This design was run with a modified .lib file in place of the original IHP SG13G2 PDK's. Gate delays, capacitances and power were changed (see the excerpt below), so these are not the results of the original IHP SG13G2. The PDK's .lef, .gds and wire RC files are unchanged.

## config.mk

```make
export PLATFORM = ihp-sg13g2
export DESIGN_NAME = alu_arbiter
export DESIGN_NICKNAME = d
export VERILOG_FILES = /design/src/rtl/alu_arbiter.sv
export SDC_FILE = /design/constraint.sdc
export NUM_CORES = 1
export LEC_CHECK = 0
export ABC_AREA = 1
export BUFFER_PORTS_ARGS = -buffer_cell sg13g2_buf_2
export CAP_MARGIN = 20
export CORE_ASPECT_RATIO = 2
export CORE_MARGIN = 20
export CORE_UTILIZATION = 52
export CTS_CLUSTER_DIAMETER = 150
export DETAILED_ROUTE_END_ITERATION = 7
export LIB_FILES = /design/modified/sg13g2_stdcell_typ_1p20V_25C.lib
export PLACE_DENSITY = 0.88
export SYNTH_ARGS = -nofsm -noshare
export SYNTH_HDL_FRONTEND = slang
export SYNTH_SLANG_ARGS = --single-unit
```

## constraint.sdc

```tcl
create_clock -name clk -period 1.8 [get_ports clk]
set_input_delay 0.18 -clock clk [delete_from_list [all_inputs] [get_ports clk]]
set_output_delay 0.18 -clock clk [all_outputs]
set_load 0.01 [all_outputs]
```

## src/rtl/alu_arbiter.sv

```systemverilog
// Round-robin front end for the shared combinational ALU: two valid/ready requesters,
// registered ALU drive, one settle cycle, and a held response with requester tag.
module alu_arbiter #(
    parameter int WIDTH = 8
) (
    input  logic             clk,
    input  logic             rst_n,
    input  logic             req0_valid,
    output logic             req0_ready,
    input  logic [2:0]       req0_op,
    input  logic [WIDTH-1:0] req0_a,
    input  logic [WIDTH-1:0] req0_b,
    input  logic             req1_valid,
    output logic             req1_ready,
    input  logic [2:0]       req1_op,
    input  logic [WIDTH-1:0] req1_a,
    input  logic [WIDTH-1:0] req1_b,
    output logic [WIDTH-1:0] alu_a,
    output logic [WIDTH-1:0] alu_b,
    output logic [2:0]       alu_s,
    input  logic [WIDTH-1:0] alu_acc,
    input  logic [WIDTH-1:0] alu_mulh,
    input  logic [7:0]       alu_flag,
    output logic             rsp_valid,
    input  logic             rsp_ready,
    output logic             rsp_id,
    output logic [WIDTH-1:0] rsp_acc,
    output logic [WIDTH-1:0] rsp_mulh,
    output logic [7:0]       rsp_flag,
    output logic             busy,
    output logic [15:0]      op_count
);

    typedef enum logic [1:0] {IDLE, EXEC, RESP} state_t;

    typedef struct packed {
        logic [2:0]       op;
        logic [WIDTH-1:0] a;
        logic [WIDTH-1:0] b;
    } req_t;

    state_t state;
    logic   last_grant;
    logic   cur_id;
    logic   gnt_id;
    logic   take;
    req_t   req_in [2];

    assign req_in[0] = '{op: req0_op, a: req0_a, b: req0_b};
    assign req_in[1] = '{op: req1_op, a: req1_a, b: req1_b};

    // Under contention the requester that did not win last time goes first.
    always_comb begin
        gnt_id = req1_valid;
        if (req0_valid && req1_valid)
            gnt_id = ~last_grant;
        take       = (state == IDLE) && (req0_valid || req1_valid);
        req0_ready = take && !gnt_id;
        req1_ready = take && gnt_id;
    end

    assign busy = (state != IDLE);

    always_ff @(posedge clk or negedge rst_n) begin
        if (!rst_n) begin
            state      <= IDLE;
            alu_a      <= '0;
            alu_b      <= '0;
            alu_s      <= 3'b000;
            rsp_valid  <= 1'b0;
            rsp_id     <= 1'b0;
            rsp_acc    <= '0;
            rsp_mulh   <= '0;
            rsp_flag   <= '0;
            op_count   <= '0;
            last_grant <= 1'b1;
            cur_id     <= 1'b0;
        end else begin
            case (state)
                IDLE: begin
                    if (take) begin
                        alu_s      <= req_in[gnt_id].op;
                        alu_a      <= req_in[gnt_id].a;
                        alu_b      <= req_in[gnt_id].b;
                        cur_id     <= gnt_id;
                        last_grant <= gnt_id;
                        state      <= EXEC;
                    end else begin
                        // Park the ALU on a known zero operation while nothing is pending.
                        alu_s <= 3'b000;
                        alu_a <= '0;
                        alu_b <= '0;
                    end
                end
                EXEC: begin
                    rsp_acc   <= alu_acc;
                    rsp_flag  <= alu_flag;
                    rsp_mulh  <= (alu_s == 3'b111) ? alu_mulh : '0;
                    rsp_id    <= cur_id;
                    rsp_valid <= 1'b1;
                    state     <= RESP;
                end
                RESP: begin
                    if (rsp_ready) begin
                        rsp_valid <= 1'b0;
                        op_count  <= op_count + 16'd1;
                        state     <= IDLE;
                    end
                end
                default: state <= IDLE;
            endcase
        end
    end

endmodule

```

## ihp-sg13g2_excerpts/config.mk

```make
# Some lines of ihp-sg13g2/config.mk
# The design's config.mk overrides what is set with ?=.
export DONT_USE_CELLS += \
sg13g2_lgcp_1 \
sg13g2_sighold \
sg13g2_slgcp_1 \
sg13g2_dfrbp_2
export IO_PLACER_V ?= Metal2
export IO_PLACER_H ?= Metal3
export MIN_ROUTING_LAYER    ?= Metal2
export MAX_ROUTING_LAYER    ?= Metal5
```

## ihp-sg13g2_excerpts/tech.lef

```lef
# Some lines of ihp-sg13g2/lef/sg13g2_tech.lef
LAYER Metal1
  TYPE ROUTING ;
  DIRECTION HORIZONTAL ;
  PITCH 0.42 ;
  WIDTH 0.16 ;
END Metal1
LAYER Metal2
  TYPE ROUTING ;
  DIRECTION VERTICAL ;
  PITCH 0.48 ;
  WIDTH 0.20 ;
END Metal2
LAYER Metal3
  TYPE ROUTING ;
  DIRECTION HORIZONTAL ;
  PITCH 0.42 ;
  WIDTH 0.20 ;
END Metal3
LAYER Metal4
  TYPE ROUTING ;
  DIRECTION VERTICAL ;
  PITCH 0.48 ;
  WIDTH 0.20 ;
END Metal4
LAYER Metal5
  TYPE ROUTING ;
  DIRECTION HORIZONTAL ;
  PITCH 0.42 ;
  WIDTH 0.20 ;
END Metal5
# Some lines of ihp-sg13g2/lef/sg13g2_stdcell.lef
SITE CoreSite
  CLASS CORE ;
  SIZE 0.48 BY 3.78 ;
END CoreSite
```

## ihp-sg13g2_excerpts/setRC.tcl

```tcl
# Some lines of ihp-sg13g2/setRC.tcl
# Resistance in kohm and capacitance in pF, per um of wire. Final timing uses extracted values instead.
set_layer_rc -layer Metal2 -resistance 2.53519E-03 -capacitance 1.69121E-04
set_layer_rc -layer Metal3 -resistance 1.54329E-03 -capacitance 1.82832E-04
set_layer_rc -layer Metal4 -resistance 6.31424E-04 -capacitance 1.66454E-04
set_layer_rc -layer Metal5 -resistance 6.84051E-04 -capacitance 8.57431E-05
set_wire_rc -signal -resistance 2.07259E-03 -capacitance 1.73072E-04
set_wire_rc -clock -resistance 2.48603E-03 -capacitance 1.44812E-04
```

## ihp-sg13g2_excerpts/modified/cells.lib

```liberty
/* modified .lib: these are not the original PDK's values */
/* An excerpt, not the whole library; the values are the modified ones that the flow read. Cells:
   for some kinds of gate, the type with the most total area after synthesis of the first run. Some
   cells of the worst setup path after synthesis of the first run are included. Delay tables are
   given for some arcs of that path, cut to the rows and columns near its slews and loads. Further
   tables are examples, with their first few index points only. Other cells, attributes and tables
   are omitted. */
/* /design/modified/sg13g2_stdcell_typ_1p20V_25C.lib (modified) */
library (sg13g2_stdcell_typ_1p20V_25C) {
  delay_model : table_lookup;
  capacitive_load_unit (1,pf);
  leakage_power_unit : "1pW";
  time_unit : "1ns";
  voltage_unit : "1V";
  input_threshold_pct_fall : 50;
  input_threshold_pct_rise : 50;
  nom_voltage : 1.2;
  output_threshold_pct_fall : 50;
  output_threshold_pct_rise : 50;
  slew_lower_threshold_pct_fall : 20;
  slew_lower_threshold_pct_rise : 20;
  slew_upper_threshold_pct_fall : 80;
  slew_upper_threshold_pct_rise : 80;
  power_lut_template (POWER_7x7ds1) {
    variable_1 : input_transition_time;
    variable_2 : total_output_net_capacitance;
  }
  lu_table_template (TIMING_DELAY_7x7ds1) {
    variable_1 : input_net_transition;
    variable_2 : total_output_net_capacitance;
  }
  power_lut_template (passive_POWER_7x1ds1) {
    variable_1 : input_transition_time;
  }
  cell (sg13g2_a22oi_1) {
    area : 10.8486;
    cell_leakage_power : 99.9828;
    pin (Y) {
      direction : "output";
      function : "!((A1*A2)+(B1*B2))";
      timing () {
        related_pin : "A1";
        timing_sense : negative_unate;
        timing_type : combinational;
        cell_rise (TIMING_DELAY_7x7ds1) {
          index_1 ("0.0186, 0.0966");
          index_2 ("0.001, 0.0234");
          values ( \
            "0.0383935, 0.13174", \
            "0.0582399, 0.155388" \
          );
        }
      }
    }
    pin (A1) {
      direction : "input";
      capacitance : 0.0026691;
    }
    pin (A2) {
      direction : "input";
      capacitance : 0.00266229;
    }
    pin (B1) {
      direction : "input";
      capacitance : 0.00261257;
    }
    pin (B2) {
      direction : "input";
      capacitance : 0.00259324;
    }
  }
  cell (sg13g2_buf_1) {
    area : 7.2576;
    cell_leakage_power : 58.468;
    pin (X) {
      direction : "output";
      function : "A";
      timing () {
        related_pin : "A";
        timing_sense : positive_unate;
        timing_type : combinational;
        cell_rise (TIMING_DELAY_7x7ds1) {
          index_1 ("0.0186, 0.0966");
          index_2 ("0.001, 0.0234, 0.039");
          values ( \
            "0.0591441, 0.137225, 0.18908", \
            "0.0987394, 0.177581, 0.229521" \
          );
        }
      }
    }
    pin (A) {
      direction : "input";
      capacitance : 0.00192388;
    }
  }
  cell (sg13g2_dfrbpq_1) {
    area : 48.9888;
    cell_leakage_power : 551.357;
    pin (Q) {
      direction : "output";
      function : "IQ";
      timing () {
        related_pin : "CLK";
        timing_sense : non_unate;
        timing_type : rising_edge;
        cell_rise (TIMING_DELAY_7x7ds1) {
          index_1 ("0.0186, 0.0966");
          index_2 ("0.001, 0.0234");
          values ( \
            "0.159438, 0.225987", \
            "0.197761, 0.264896" \
          );
        }
      }
    }
    pin (CLK) {
      direction : "input";
      capacitance : 0.00249271;
      internal_power () {
        rise_power (passive_POWER_7x1ds1) {
          index_1 ("0.0186, 0.0966, 0.174");
          values ( \
            "0.00994212, 0.00959445, 0.00961821" \
          );
        }
      }
    }
    pin (D) {
      direction : "input";
      capacitance : 0.00127766;
    }
    pin (RESET_B) {
      direction : "input";
      capacitance : 0.00457799;
    }
    ff (IQ,IQN) {
      clear : "RESET_B'";
      clocked_on : "CLK";
      next_state : "D";
    }
  }
  cell (sg13g2_inv_1) {
    area : 5.4432;
    cell_leakage_power : 33.3917;
    pin (Y) {
      direction : "output";
      function : "!(A)";
      timing () {
        related_pin : "A";
        timing_sense : negative_unate;
        timing_type : combinational;
        cell_rise (TIMING_DELAY_7x7ds1) {
          index_1 ("0.0186, 0.0966, 0.174, 0.3294");
          index_2 ("0.001, 0.0234");
          values ( \
            "0.0201534, 0.083199", \
            "0.0390367, 0.124831", \
            "0.0484701, 0.157809", \
            "0.060221, 0.208825" \
          );
        }
      }
    }
    pin (A) {
      direction : "input";
      capacitance : 0.00237998;
    }
  }
  cell (sg13g2_mux2_1) {
    area : 18.144;
    cell_leakage_power : 204.461;
    pin (X) {
      direction : "output";
      function : "(!S*A0)+(S*A1)";
      timing () {
        related_pin : "A0";
        timing_sense : positive_unate;
        timing_type : combinational;
        cell_rise (TIMING_DELAY_7x7ds1) {
          index_1 ("0.0186, 0.0966");
          index_2 ("0.001, 0.0234, 0.039");
          values ( \
            "0.0660981, 0.125182, 0.16232", \
            "0.0958103, 0.155173, 0.192392" \
          );
        }
      }
      internal_power () {
        related_pin : "S";
        rise_power (POWER_7x7ds1) {
          index_1 ("0.0186, 0.0966, 0.174");
          index_2 ("0.001, 0.0234");
          values ( \
            "0.00889523, 0.00926822", \
            "0.00880572, 0.0091598", \
            "0.00877515, 0.00905984" \
          );
        }
      }
    }
    pin (A0) {
      direction : "input";
      capacitance : 0.00208541;
    }
    pin (A1) {
      direction : "input";
      capacitance : 0.00216346;
    }
    pin (S) {
      direction : "input";
      capacitance : 0.00378773;
    }
  }
  cell (sg13g2_nand3_1) {
    area : 9.072;
    cell_leakage_power : 79.3382;
    pin (Y) {
      direction : "output";
      function : "!(A*B*C)";
    }
    pin (A) {
      direction : "input";
      capacitance : 0.002563;
    }
    pin (B) {
      direction : "input";
      capacitance : 0.00267845;
    }
    pin (C) {
      direction : "input";
      capacitance : 0.00265146;
    }
  }
  cell (sg13g2_nand4_1) {
    area : 10.8864;
    pin (Y) {
      direction : "output";
      function : "!(A*B*C*D)";
      timing () {
        related_pin : "A";
        timing_sense : negative_unate;
        timing_type : combinational;
        cell_fall (TIMING_DELAY_7x7ds1) {
          index_1 ("0.0186, 0.0966, 0.174");
          index_2 ("0.001, 0.0234");
          values ( \
            "0.0497137, 0.205503", \
            "0.0724569, 0.234466", \
            "0.0884816, 0.263388" \
          );
        }
      }
    }
    pin (A) {
      direction : "input";
      capacitance : 0.00255522;
    }
    pin (B) {
      direction : "input";
      capacitance : 0.0026792;
    }
    pin (C) {
      direction : "input";
      capacitance : 0.00269587;
    }
    pin (D) {
      direction : "input";
      capacitance : 0.00266941;
    }
  }
  cell (sg13g2_nor2_2) {
    area : 10.8864;
    pin (Y) {
      direction : "output";
      function : "!(A+B)";
      timing () {
        related_pin : "B";
        timing_sense : negative_unate;
        timing_type : combinational;
        cell_rise (TIMING_DELAY_7x7ds1) {
          index_1 ("0.0966, 0.174");
          index_2 ("0.001, 0.0234");
          values ( \
            "0.0665445, 0.171882", \
            "0.0801683, 0.208481" \
          );
        }
      }
    }
    pin (A) {
      direction : "input";
      capacitance : 0.00435249;
    }
    pin (B) {
      direction : "input";
      capacitance : 0.00420324;
    }
  }
  cell (sg13g2_nor2b_1) {
    area : 9.072;
    cell_leakage_power : 119.837;
    pin (Y) {
      direction : "output";
      function : "!(A+!B_N)";
    }
    pin (A) {
      direction : "input";
      capacitance : 0.00219261;
    }
    pin (B_N) {
      direction : "input";
      capacitance : 0.00169945;
    }
  }
  cell (sg13g2_o21ai_1) {
    area : 9.072;
    cell_leakage_power : 86.1152;
    pin (Y) {
      direction : "output";
      function : "!((A1+A2)*B1)";
      timing () {
        related_pin : "A1";
        timing_sense : negative_unate;
        timing_type : combinational;
        cell_rise (TIMING_DELAY_7x7ds1) {
          index_1 ("0.0186, 0.0966, 0.174");
          index_2 ("0.001, 0.0234, 0.039");
          values ( \
            "0.0875624, 0.292951, 0.433589", \
            "0.124906, 0.335402, 0.47641", \
            "0.149188, 0.371732, 0.513257" \
          );
        }
      }
      internal_power () {
        related_pin : "B1";
        rise_power (POWER_7x7ds1) {
          index_1 ("0.0186, 0.0966, 0.174");
          index_2 ("0.001, 0.0234");
          values ( \
            "0.00181245, 0.00236207", \
            "0.00164831, 0.00210947", \
            "0.001807, 0.00195466" \
          );
        }
      }
    }
    pin (A1) {
      direction : "input";
      capacitance : 0.00266352;
    }
    pin (A2) {
      direction : "input";
      capacitance : 0.00263907;
    }
    pin (B1) {
      direction : "input";
      capacitance : 0.00253561;
    }
  }
  cell (sg13g2_xnor2_1) {
    area : 14.5152;
    cell_leakage_power : 208.401;
    pin (Y) {
      direction : "output";
      function : "!(A^B)";
      timing () {
        related_pin : "A";
        timing_sense : non_unate;
        timing_type : combinational;
        cell_rise (TIMING_DELAY_7x7ds1) {
          index_1 ("0.0186, 0.0966");
          index_2 ("0.001, 0.0234");
          values ( \
            "0.0451488, 0.154724", \
            "0.0680084, 0.181424" \
          );
        }
      }
    }
    pin (A) {
      direction : "input";
      capacitance : 0.00444121;
    }
    pin (B) {
      direction : "input";
      capacitance : 0.00401976;
    }
  }
}
```

(results with the modified .lib)
# Yosys cells after proc, flatten, opt, wreduce, memory -nomap -nowiden
# Index checks and enable logic that the tools add are counted.
# op_classes
bitwise_logic	2
addsub	1
n_eq_ne	5
mux	13
n_reduce_logical	13
order_cmp	1
# ops
operator	n
$mux W19	3
$mux W8	3
$add A16 B1 Y16 const B	1
$reduce_and A2 Y1	4
$pmux W2 S3	1
$logic_and A1 B1 Y1	4
$mux W2	2
$ne A2 B2 Y1 const B	2
$reduce_bool A2 Y1	2
$eq A3 B3 Y1 const B	1
$mux W3	1
$eq A2 B1 Y1 const B	1
$eq A2 B2 Y1 const B	1
$ge A2 B2 Y1 const B	1
$logic_not A2 Y1	1
$mux W1	2
$not A1 Y2	1
$pmux W1 S2	1
$logic_not A1 Y1	1
$logic_or A1 B1 Y1	1
$not A1 Y1	1
# word_totals
out_inout_bits	64
wordCells	47
inputBits	67
register_bits	65

# Depth between registers and ports, before layout
# Gate-level depths: netlist of the first run.
# depth
ltp_word	7
ltp_mapped	8
mapped_depth_nobuf	8

# Worst setup path before layout of the first run
# No wires, ideal clock.
# synth_timing
path_type	register to register
from	reg op_count[0]
to	reg op_count[12]
t_required_ns	1.677
period_less_slack_ns	1.191
n_path_buf	0
arrival_ns	1.068
path_slack_ns	0.609
path_stages_with_launch	9
setup_time_ns	0.123
path_cell_list	dfrbpq_1 nand2_1 nor2_1 nand4_1 inv_1 nand4_1 nor2_2 nand4_1 nor2b_1
# synth_between
elab_chain_cells	1
# synth_lines
item	line	rtl
from (decl)	31	output logic [15:0] op_count
from (signal assigned)	106	op_count <= op_count + 16'd1;
$add A16 B1 Y16	106	
# Every way passes these cells.
# A chain may end at the register's enable or synchronous reset.

# Worst setup path after layout of the first run
# layout_timing
from	reg state[0]
to	reg alu_a[1]
# layout_between
elab_chain_cells	3
# layout_lines
item	line	rtl
from (decl)	42	state_t state;
from (signal assigned)	66	state <= IDLE;
from (signal assigned)	87	state <= EXEC;
from (signal assigned)	101	state <= RESP;
$logic_not A2 Y1 (*)	57, 79	
$logic_and A1 B1 Y1	57	take = (state == IDLE) && (req0_valid || req1_valid);
$mux W8	81	if (take) begin
to (signal assigned)	83	alu_a <= req_in[gnt_id].a;
to (decl)	18	output logic [WIDTH-1:0] alu_a,
# Every way passes the cells marked *; elsewhere a longest branch is shown, timed or not.

# Use of the excerpt's cells after synthesis of the first run
# synth_cells_by_type
cell_type	n	area_um2
dfrbpq_1	65	3184.3
mux2_1	16	290.3
o21ai_1	30	272.2
inv_1	42	228.6
a22oi_1	19	206.1
xnor2_1	8	116.1
nand3_1	11	99.8
nor2b_1	9	81.6
nand4_1	7	76.2
buf_1	9	65.3
nor2_2	2	21.8
other types (7)	23	225.0
all cells	241	4867.3

# Slew, load and delay along the worst setup path after synthesis of the first run
# No wires, ideal clock.
# synth_path_start
path_type	register to register
launch_clk_at_ns	0.0000
# synth_path_arcs
cell_type	arc	edge_in_out	input_transition_ns	load_pF	cell_delay_ns	out_arrival_ns
dfrbpq_1	CLK to Q	rise to rise	0.0000	0.0228	0.2148	0.2148
nand2_1	B to Y	rise to fall	0.1027	0.0023	0.0583	0.2732
nor2_1	A to Y	fall to rise	0.0334	0.0103	0.1310	0.4042
nand4_1	A to Y	rise to fall	0.1344	0.0085	0.1365	0.5407
inv_1	A to Y	fall to rise	0.1240	0.0026	0.0490	0.5897
nand4_1	A to Y	rise to fall	0.0384	0.0138	0.1456	0.7353
nor2_2	B to Y	fall to rise	0.1638	0.0066	0.1098	0.8451
nand4_1	A to Y	rise to fall	0.0901	0.0057	0.1043	0.9494
nor2b_1	B_N to Y	fall to fall	0.0942	0.0013	0.1187	1.0680
# synth_capture
arrival_ns	1.0680
t_required_ns	1.6774
path_slack_ns	0.6093

(results with the modified .lib)
==> metrics.cfg, run 1 <==
[detailed_routing]
drtIter0Drc = 213
drt-pass1-iter-count = 4
vias_per_cell = 5.938
drc = 0
wirelength_um = 14610
vias = 2797
ant_nets = 0
wl_per_cell_um = 31.03

[worst_hold_path]
whs_path_depth = 3
min_path_type = in2reg
min_to = rsp_mulh[5]$_DFFE_PN0P_
min-delay-start = alu_mulh[5]

[flow_run]
max_cap_violations = 0

[critical_path]
crit_path_max_fanout = 7
crit_required_ps = 2050
critPathKind = reg2reg
r2r_cells = 9
worstSetupEndpointType = flop
critPathArrivalTime_ps = 1960
ff2ff_setup_slack_ps = 90
rr_endpoint = alu_a[1]$_DFFE_PN0P_
cp-start-kind = flop
r2r_start = state[0]$_DFFE_PN0P_

[global_routing]
grt_pass1_vias = 2462
antenna_found_initial = 0
gr-usage-all-layers = 0.1013
grt_pass1_wl_um = 19860
grt-ovfl-total = 0
grt_max_degree = 17

[clock_network]
root_buffer = buf_4
numClockSinks = 65
htreeDepth = 4
cts_tree = built
clk_latency_ps = 370
numCtsBuffers = 17
clock_path_buffers = 2
path_clk_slew_ps = 40
cts_setup_buffers = 0

[pwr]
p_per_area_mw_per_mm2 = 721.1
max-vdd-ir-drop_mv = 6.842
clock_power_share = 0.226
pwr-share-comb = 0.293
p_int_mw = 4.087
p_sw_frac = 0.2433
power.total_mw = 5.401
seqPwrFrac = 0.481
p_leak_nw = 141.2
power.net_switching_mw = 1.314

[timing]
post-route-period-util = 0.9491
min_period_ps = 1708
slew_headroom = 0.8899
clock_skew_ps = 6.247
drv_fanout = 1
worst_slew_pin_slew_ps = 276.0
max_freq_mhz = 585.4
slew_violations = 0
setup_viol = 0
hold_viol_final = 0

[floorplanning]
rows = 35
die_w_um = 108.4
pin_count = 131
num_tap_cells = 0
die-area_sq_mm = 0.01917
start_util = 0.5398
core_area_sq_mm = 0.009018
fp.dieH_um = 176.8

[synthesis]
ys_seq_area_frac = 0.6542
synth_top_area_cell = dfrbpq_1
synthCells = 241
syn_nets = 308
synth_area_sq_mm = 0.004868
synth_seq_cells = 65
ys_warn_count = 1
yosys-top-cells-area = dfrbpq_1 65%, mux2_1 6.0%, o21ai_1 5.6%
yosys.area.top_type_share = 0.6542
syn_area_per_cell_sq_um = 20.20
yosysUniqueCellTypes = 18

[cells_and_area]
stdcell_count = 471
syn2layout_area_growth_pct = 53.86
final_cell_mix = 132 x buf_2, 65 x dfrbpq_1, 56 x inv_1, 51 x dlygate4sd3_1, 30 x o21ai_1
drive_gt1_frac = 0.3312
multi_input_comb_area_sq_mm = 0.001397
diodes = 0
ff_latch_area_sq_mm = 0.003184
fillers = 283
final_common_cell = buf_2
num-nets-final = 525

[outcome]
outcome = finished, violations left
violations = max-fanout violations

[place]
hpwl_um = 9850
io_buffers = 130
globalplace.congestion = 0.5760
placedCellCount = 388

## synthesized netlist by cell type
cell      number
dfrbpq_1      65
xor2_1         4
mux2_1        16
buf_1          9
nand4_1        7
nor2b_1        9
nor2_1         3
nand2_1        5
nand3_1       11
nand2_2        1
nor2_2         2
a21oi_1        8
nor3_2         1
xnor2_1        8
nand2b_1       1
inv_1         42
o21ai_1       30
a22oi_1       19
## sequential cells by signal, indices dropped and copies added (netlist names)
name	cells
alu_a	8
alu_b	8
alu_s	3
cur_id	1
last_grant	1
op_count	16
rsp_acc	8
rsp_flag	8
rsp_id	1
rsp_mulh	8
rsp_valid	1
state	2
## per-layer routing
layer	up-vias	wire length (um)	global-route usage
Metal1	1324	-	-
Metal5	-	45	0
Metal3	142	4596	0.1043
Metal4	2	1016	0.006163
Metal2	1329	8956	0.3305
## power by group through the flow
stage	clock (mW)	sequential, mW	combinational [mW]
after floorplan	0	2.65	0.535
after global placement	0	2.56	1.27
after detailed placement	0	2.58	1.32
after CTS	1.21	2.58	1.41
after global routing	1.30	2.63	1.70
final	1.22	2.60	1.58
## critical path, stage by stage, from the launching register on
cell and delay (ps):
dfrbpq_1 210, nor2_2 130, inv_2 80, a21oi_1 90, nor2b_2 210, buf_2 160, buf_1 140, a22oi_1 60
o21ai_1 50, dlygate4sd3_1 470
## worst max-delay path by stage
stage	endpoint	slack, ps	cells after the start	from
after floorplan	op_count[12]$_DFFE_PN0P_	610	8	op_count[0]$_DFFE_PN0P_
after global placement	alu_a[2]$_DFFE_PN0P_	490	8	state[0]$_DFFE_PN0P_
after detailed placement	alu_b[5]$_DFFE_PN0P_	390	8	state[0]$_DFFE_PN0P_
after CTS	req0_ready	50	6	state[0]$_DFFE_PN0P_
after global routing	alu_a[1]$_DFFE_PN0P_	-50	9	state[0]$_DFFE_PN0P_
final	alu_a[1]$_DFFE_PN0P_	90	9	state[0]$_DFFE_PN0P_
## layout make-up
class                           count  share of cell area
Timing Repair Buffer              207              0.2943
Clock inverter                     15             0.01090
Inverter                           42             0.03077
Clock buffer                       17             0.05233
Multi-Input combinational cell    125              0.1865
Sequential cell                    65              0.4251
## through the flow
step                      area, sq um    util  setup slack, ps  hold WS, ps  setup TNS [ps]
after global placement           6171  0.6843            488.8        257.2               0
final                            7490  0.8306            91.68        12.66               0
after floorplan                  4868       -            609.3        252.9               0
after CTS                        7118  0.7893            46.65       0.2829               0
after detailed placement         6171  0.6843            385.6        266.0               0
after global routing             7490  0.8306           -51.48       -7.095          -51.48
## repair_timing
| action | in CTS | in global routing |
|---|---|---|
| endpoints found under the setup margin | 0 | 3 |
| hold endpoints to repair | 26 | 15 |
| resized for setup | 0 | 5 |
| hold buffers | 29 | 22 |
## logic make-up after synthesis
| group | count (synthesis) | share of synthesized area |
|---|---|---|
| flip-flops | 65 | 0.6542 |
| AO/OA/AOI/OAI | 57 | 0.1132 |
| AND/OR/NAND/NOR | 40 | 0.07679 |
| multiplexers | 16 | 0.05964 |
| buffers and inverters | 51 | 0.06039 |
| XOR/XNOR | 12 | 0.03579 |
Power figures use the tool's default switching activity.
==> inputs of run 2 (changes only) <==
ABC_AREA = 0   (was 1)
CORE_UTILIZATION = 53   (was 52)
PLACE_DENSITY = 0.94   (was 0.88)
(results with the modified .lib)
==> run 2 against run 1 <==
Effect of this change: the run still ends with max-fanout violations unresolved; via count decreased by 9.7%; largest cell class unchanged; synthesized area increased by 8.4%; count of clock-buffer cells in the layout unchanged; clock skew decreased by 1.1 ps; fmax increased by 6.4%; clock power about the same; global-route usage decreased by 0.75 points; worst hold slack improved by 37 ps; largest power group unchanged; sequential share of layout area increased by 0.062 points; utilization decreased by 4.6 points; power decreased by 0.34%; register-to-register slack improved by 420 ps.
==> metrics.cfg, run 2 <==
[synthesis]
synth_commonest_cells = 65 x dfrbpq_1, 55 x mux2_1, 19 x and3_1
ys_warn_count = 1
synth_seq_cells = 65
yosys.area.top_type_share = 0.6033
synth_top_area_cell = dfrbpq_1
yosysUniqueCellTypes = 25
synth_area_sq_mm = 0.005278
yosys-top-cells-area = dfrbpq_1 60%, mux2_1 19%, and3_1 4.6%
synth_most_common_cell = dfrbpq_1
syn_nets = 294
syn_area_per_cell_sq_um = 23.25
ys_seq_area_frac = 0.6033
synthCells = 227
synthFlopType = dfrbpq_1

[detailed_routing]
dr_wl_metal3_um = 4403
vias_per_cell = 5.831
drc = 0
drtIter0Drc = 150
wl_per_cell_um = 30.52
drt-metal2-wl_um = 8324
metal4_length_um = 488
drt-pass1-iter-count = 4
wirelength_um = 13220
vias = 2525
ant_nets = 0

[clock_network]
clk_latency_ps = 380
root_buffer = buf_4
numClockSinks = 65
numCtsBuffers = 17
htreeDepth = 4
clock_path_buffers = 2
path_clk_slew_ps = 40
cts_tree = built

[global_routing]
grt-ovfl-total = 0
grt_pass1_wl_um = 19650
antenna_found_initial = 0
grt_pass1_vias = 2536
grt_max_degree = 17
gr-usage-all-layers = 0.09385

[critical_path]
critPathArrivalTime_ps = 1430
cpLargestDelayFamily = buffers and inverters
cp-start-kind = flop
slowest_stage = dfrbpq_1
crit_top_cell = buf_2
path_cells = nor2_1 > buf_2 > buf_1 > nand2_1 > inv_1 > and2_1 > buf_2
path_buf_inv = 4
crit_path_max_fanout = 8
crit_required_ps = 1620
slowest_delay_ps = 230
worstSetupEndpointType = output port
critPathKind = reg2out

[timing]
max_freq_mhz = 623.0
drv_fanout = 1
slew_headroom = 0.7985
min_period_ps = 1605
setup_viol = 0
slew_violations = 0
setup_tns_ps = 0
worst_slew_pin_slew_ps = 505.2
clock_skew_ps = 5.138
hold_viol_final = 0
rsz0062_at_grt = no
post-route-period-util = 0.8917

[cells_and_area]
syn2layout_area_growth_pct = 41.70
largest_register_ffs = 16
diodes = 0
final_cell_area_sq_mm = 0.007479
num-nets-final = 487
drive_gt1_frac = 0.3464
fin_util = 0.7842
final_common_cell = buf_2
final_cell_mix = 132 x buf_2, 65 x dfrbpq_1, 55 x mux2_1, 29 x inv_1, 29 x buf_1
regMostFlops = op_count

[floorplanning]
rows = 36
pin_count = 131
die-area_sq_mm = 0.02003
core_area_sq_mm = 0.009536
start_util = 0.5535
num_tap_cells = 0
fp.dieH_um = 181.1
die_w_um = 110.6

[place]
hpwl_um = 10290
place_area_sq_mm = 0.006581
io_buffers = 130
globalplace.congestion = 0.5661

[pwr]
power.total_mw = 5.382
p_leak_nw = 163.9
p_per_area_mw_per_mm2 = 719.7
max-vdd-ir-drop_mv = 11.81

[outcome]
violations = max-fanout violations
outcome = finished, violations left

[flow_run]
max_cap_violations = 0

[worst_hold_path]
min_path_type = in2async

-- run 2: per-layer routing --
metal / global-route usage / up-vias / part of all wire
Metal2: 0.2864 / 1194 / 0.63
Metal4: 0.005439 / 0 / 0.037
Metal1: - / 1256 / -
Metal5: 0 / - / 0
Metal3: 0.1074 / 75 / 0.33
-- run 2: stage by stage --
step	worst slack (ps)	std cells	hold slack, ps
after floorplan	733.1	227	261.9
after global placement	488.6	374	256.7
after detailed placement	379.3	374	258.1
after CTS	61.49	431	44.86
after global routing	52.65	433	31.76
final	195.0	433	49.95
-- run 2: path summary, 6_finish.rpt --
kind,cells after the start,slack [ps],start,endpoint
min in group clk,3,60,req1_a[7],alu_a[7]$_DFFE_PN0P_
worst max register to register,3,510,state[0]$_DFFE_PN0P_,rsp_acc[2]$_DFFE_PN0P_
worst min register to register,1,270,op_count[15]$_DFFE_PN0P_,op_count[15]$_DFFE_PN0P_
worst max-delay path,7,190,state[1]$_DFFE_PN0P_,req0_ready
max in group asynchronous,3,1190,rst_n,rsp_mulh[6]$_DFFE_PN0P_
worst min-delay path,1,50,rst_n,alu_a[1]$_DFFE_PN0P_
-- run 2: cell families after synthesis --
kind of cell,Yosys count,share of synthesized area
xor gates and xnor gates,16,0.04400
muxes,55,0.1891
buffers and inverters,26,0.03128
and+or+nand+nor,51,0.1042
DFF,65,0.6033
AOI/OAI and AO/OA,14,0.02813
-- run 2: power by group --
part	internal [mW]	total [mW]	switching (mW)
sequential	2.38	2.58	0.193
clock	0.823	1.21	0.388
combinational	0.954	1.60	0.642
total	4.16	5.38	1.22
-- run 2: area by class of cell --
type,count,area [sq um]
clock inverters,15,81.65
flip-flops and latches,65,3184
repair buffers,186,1816
inverters,14,76.20
multi-input cells,136,1929
fillers,362,2058
clock buffers,17,391.9
-- run 2: repair_timing --
item,in CTS,in global routing
hold buffers,25,0
setup endpoints to repair,0,2
hold endpoints to repair,25,0
gates resized for setup,0,1
setup buffers,0,2
==> inputs of run 3 (changes only) <==
RECOVER_POWER = 25   (was unset)
SETUP_SLACK_MARGIN = 0.05   (was unset)
(results with the modified .lib)
==> run 3 against run 2 <==
Effect of this change: final cell count unchanged; first-iteration DRC count up 6.7%; final area about the same; sequential cell count unchanged; register-to-register slack about the same; critical path type unchanged; fmax up 0.62%; utilization about the same; combinational power about the same; the flow still finishes with violations (max-fanout violations); worst setup slack better by 9.9 ps; clock power about the same; count of clock-buffer cells in the layout unchanged.
==> metrics.cfg, run 3 (synthesis results as in run 2) <==
[outcome]
outcome = finished, violations left
violations = max-fanout violations

[critical_path]
cp-start-kind = flop
critPathKind = reg2out
crit_required_ps = 1620
crit_path_max_fanout = 8
critPathArrivalTime_ps = 1420
path_cells = nor2_1 > buf_2 > buf_1 > nand2_1 > inv_1 > and2_1 > buf_2
path_buf_inv = 4
worstSetupEndpointType = output port
crit_top_cell = buf_2
cpLargestDelayFamily = buffers and inverters
slowest_delay_ps = 230
slowest_stage = dfrbpq_1

[cells_and_area]
syn2layout_area_growth_pct = 41.63
largest_register_ffs = 16
fillers = 362
num-nets-final = 487
final_common_cell = buf_2
diodes = 0
drive_gt1_frac = 0.3418
regMostFlops = op_count
final_cell_mix = 130 x buf_2, 65 x dfrbpq_1, 55 x mux2_1, 31 x buf_1, 29 x inv_1
stdcell_count = 433

[timing]
setup_tns_ps = 0
hold_viol_final = 0
min_period_ps = 1595
drv_fanout = 1
worst_slew_pin_slew_ps = 512.6
slew_violations = 0
clock_skew_ps = 4.653
rsz0062_at_grt = no
post-route-period-util = 0.8862
holdWs_ps = 62.75
slew_headroom = 0.7956
setup_viol = 0
max_freq_mhz = 626.9

[clock_network]
root_buffer = buf_4
path_clk_slew_ps = 40
numClockSinks = 65
clock_path_buffers = 2
cts_tree = built
clk_latency_ps = 380
numCtsBuffers = 17
htreeDepth = 4

[global_routing]
grt_pass1_wl_um = 19650
grt-ovfl-total = 0
grt_pass1_vias = 2536
grt_max_degree = 17
antenna_found_initial = 0
gr-usage-all-layers = 0.09385

[place]
placedCellCount = 374
io_buffers = 130
globalplace.congestion = 0.5661
hpwl_um = 10290

[floorplanning]
fp.dieH_um = 181.1
die_w_um = 110.6
die-area_sq_mm = 0.02003
rows = 36
pin_count = 131
core_area_sq_mm = 0.009536
num_tap_cells = 0
start_util = 0.5535

[flow_run]
max_cap_violations = 0

[detailed_routing]
wirelength_um = 13220
metal4_length_um = 498
vias_per_cell = 5.836
ant_nets = 0
drt-metal2-wl_um = 8307
drt-pass1-iter-count = 4
drtIter0Drc = 160
drc = 0
vias = 2527
dr_wl_metal3_um = 4409
wl_per_cell_um = 30.52

[pwr]
max-vdd-ir-drop_mv = 11.81
p_per_area_mw_per_mm2 = 719.7
p_leak_nw = 164.2

[worst_hold_path]
min_path_type = in2reg

run 3: power breakdown:
group / internal [mW] / switching, mW
Combinational: 0.953 / 0.641
Sequential: 2.38 / 0.193
Clock: 0.823 / 0.386
Total: 4.16 / 1.22
run 3: through the flow:
stage	utilization	instance area (sq um)	total power, mW	setup WS (ps)
after floorplan	-	5278	3.399	733.1
after global placement	0.6901	6581	4.040	488.6
after detailed placement	0.6901	6581	4.135	379.3
after CTS	0.7825	7463	5.391	61.49
after global routing	0.7839	7475	5.623	52.65
final	0.7839	7475	5.380	204.8
run 3: final cells by class:
class | count | area (sq um) | area share
Timing Repair Buffer | 186 | 1813 | 0.2425
Multi-Input combinational cell | 136 | 1929 | 0.2580
Clock inverter | 15 | 81.65 | 0.01092
Sequential cell | 65 | 3184 | 0.4260
Clock buffer | 17 | 391.9 | 0.05243
Inverter | 14 | 76.20 | 0.01019
run 3: final timing paths:
kind	from	endpoint	depth (start not counted)	slack, ps
setup / recovery	state[1]$_DFFE_PN0P_	req0_ready	7	200
hold / removal	req1_a[7]	alu_a[7]$_DFFE_PN0P_	3	60
setup reg to reg	state[0]$_DFFE_PN0P_	rsp_acc[2]$_DFFE_PN0P_	3	500
hold reg to reg	op_count[15]$_DFFE_PN0P_	op_count[15]$_DFFE_PN0P_	1	270
max in group asynchronous	rst_n	rsp_mulh[6]$_DFFE_PN0P_	3	1120
min in group asynchronous	rst_n	alu_a[1]$_DFFE_PN0P_	1	120
run 3: layer usage:
metal | vias up | share of wire | track usage
Metal5 | - | 0 | 0
Metal3 | 72 | 0.33 | 0.1074
Metal4 | 0 | 0.038 | 0.005439
Metal1 | 1256 | - | -
Metal2 | 1199 | 0.63 | 0.2864
run 3: worst register-to-register path, stage delays in order, from the launching register on:
cell      delay, ps
dfrbpq_1        230
nor2b_1         480
buf_2           300
mux2_1          170
run 3: what timing repair did:
action | in CTS | in global routing
setup buffers | 0 | 2
hold buffers | 25 | 0
resized for setup | 0 | 1
setup endpoints to repair | 0 | 2
endpoints found under the hold margin | 25 | 0
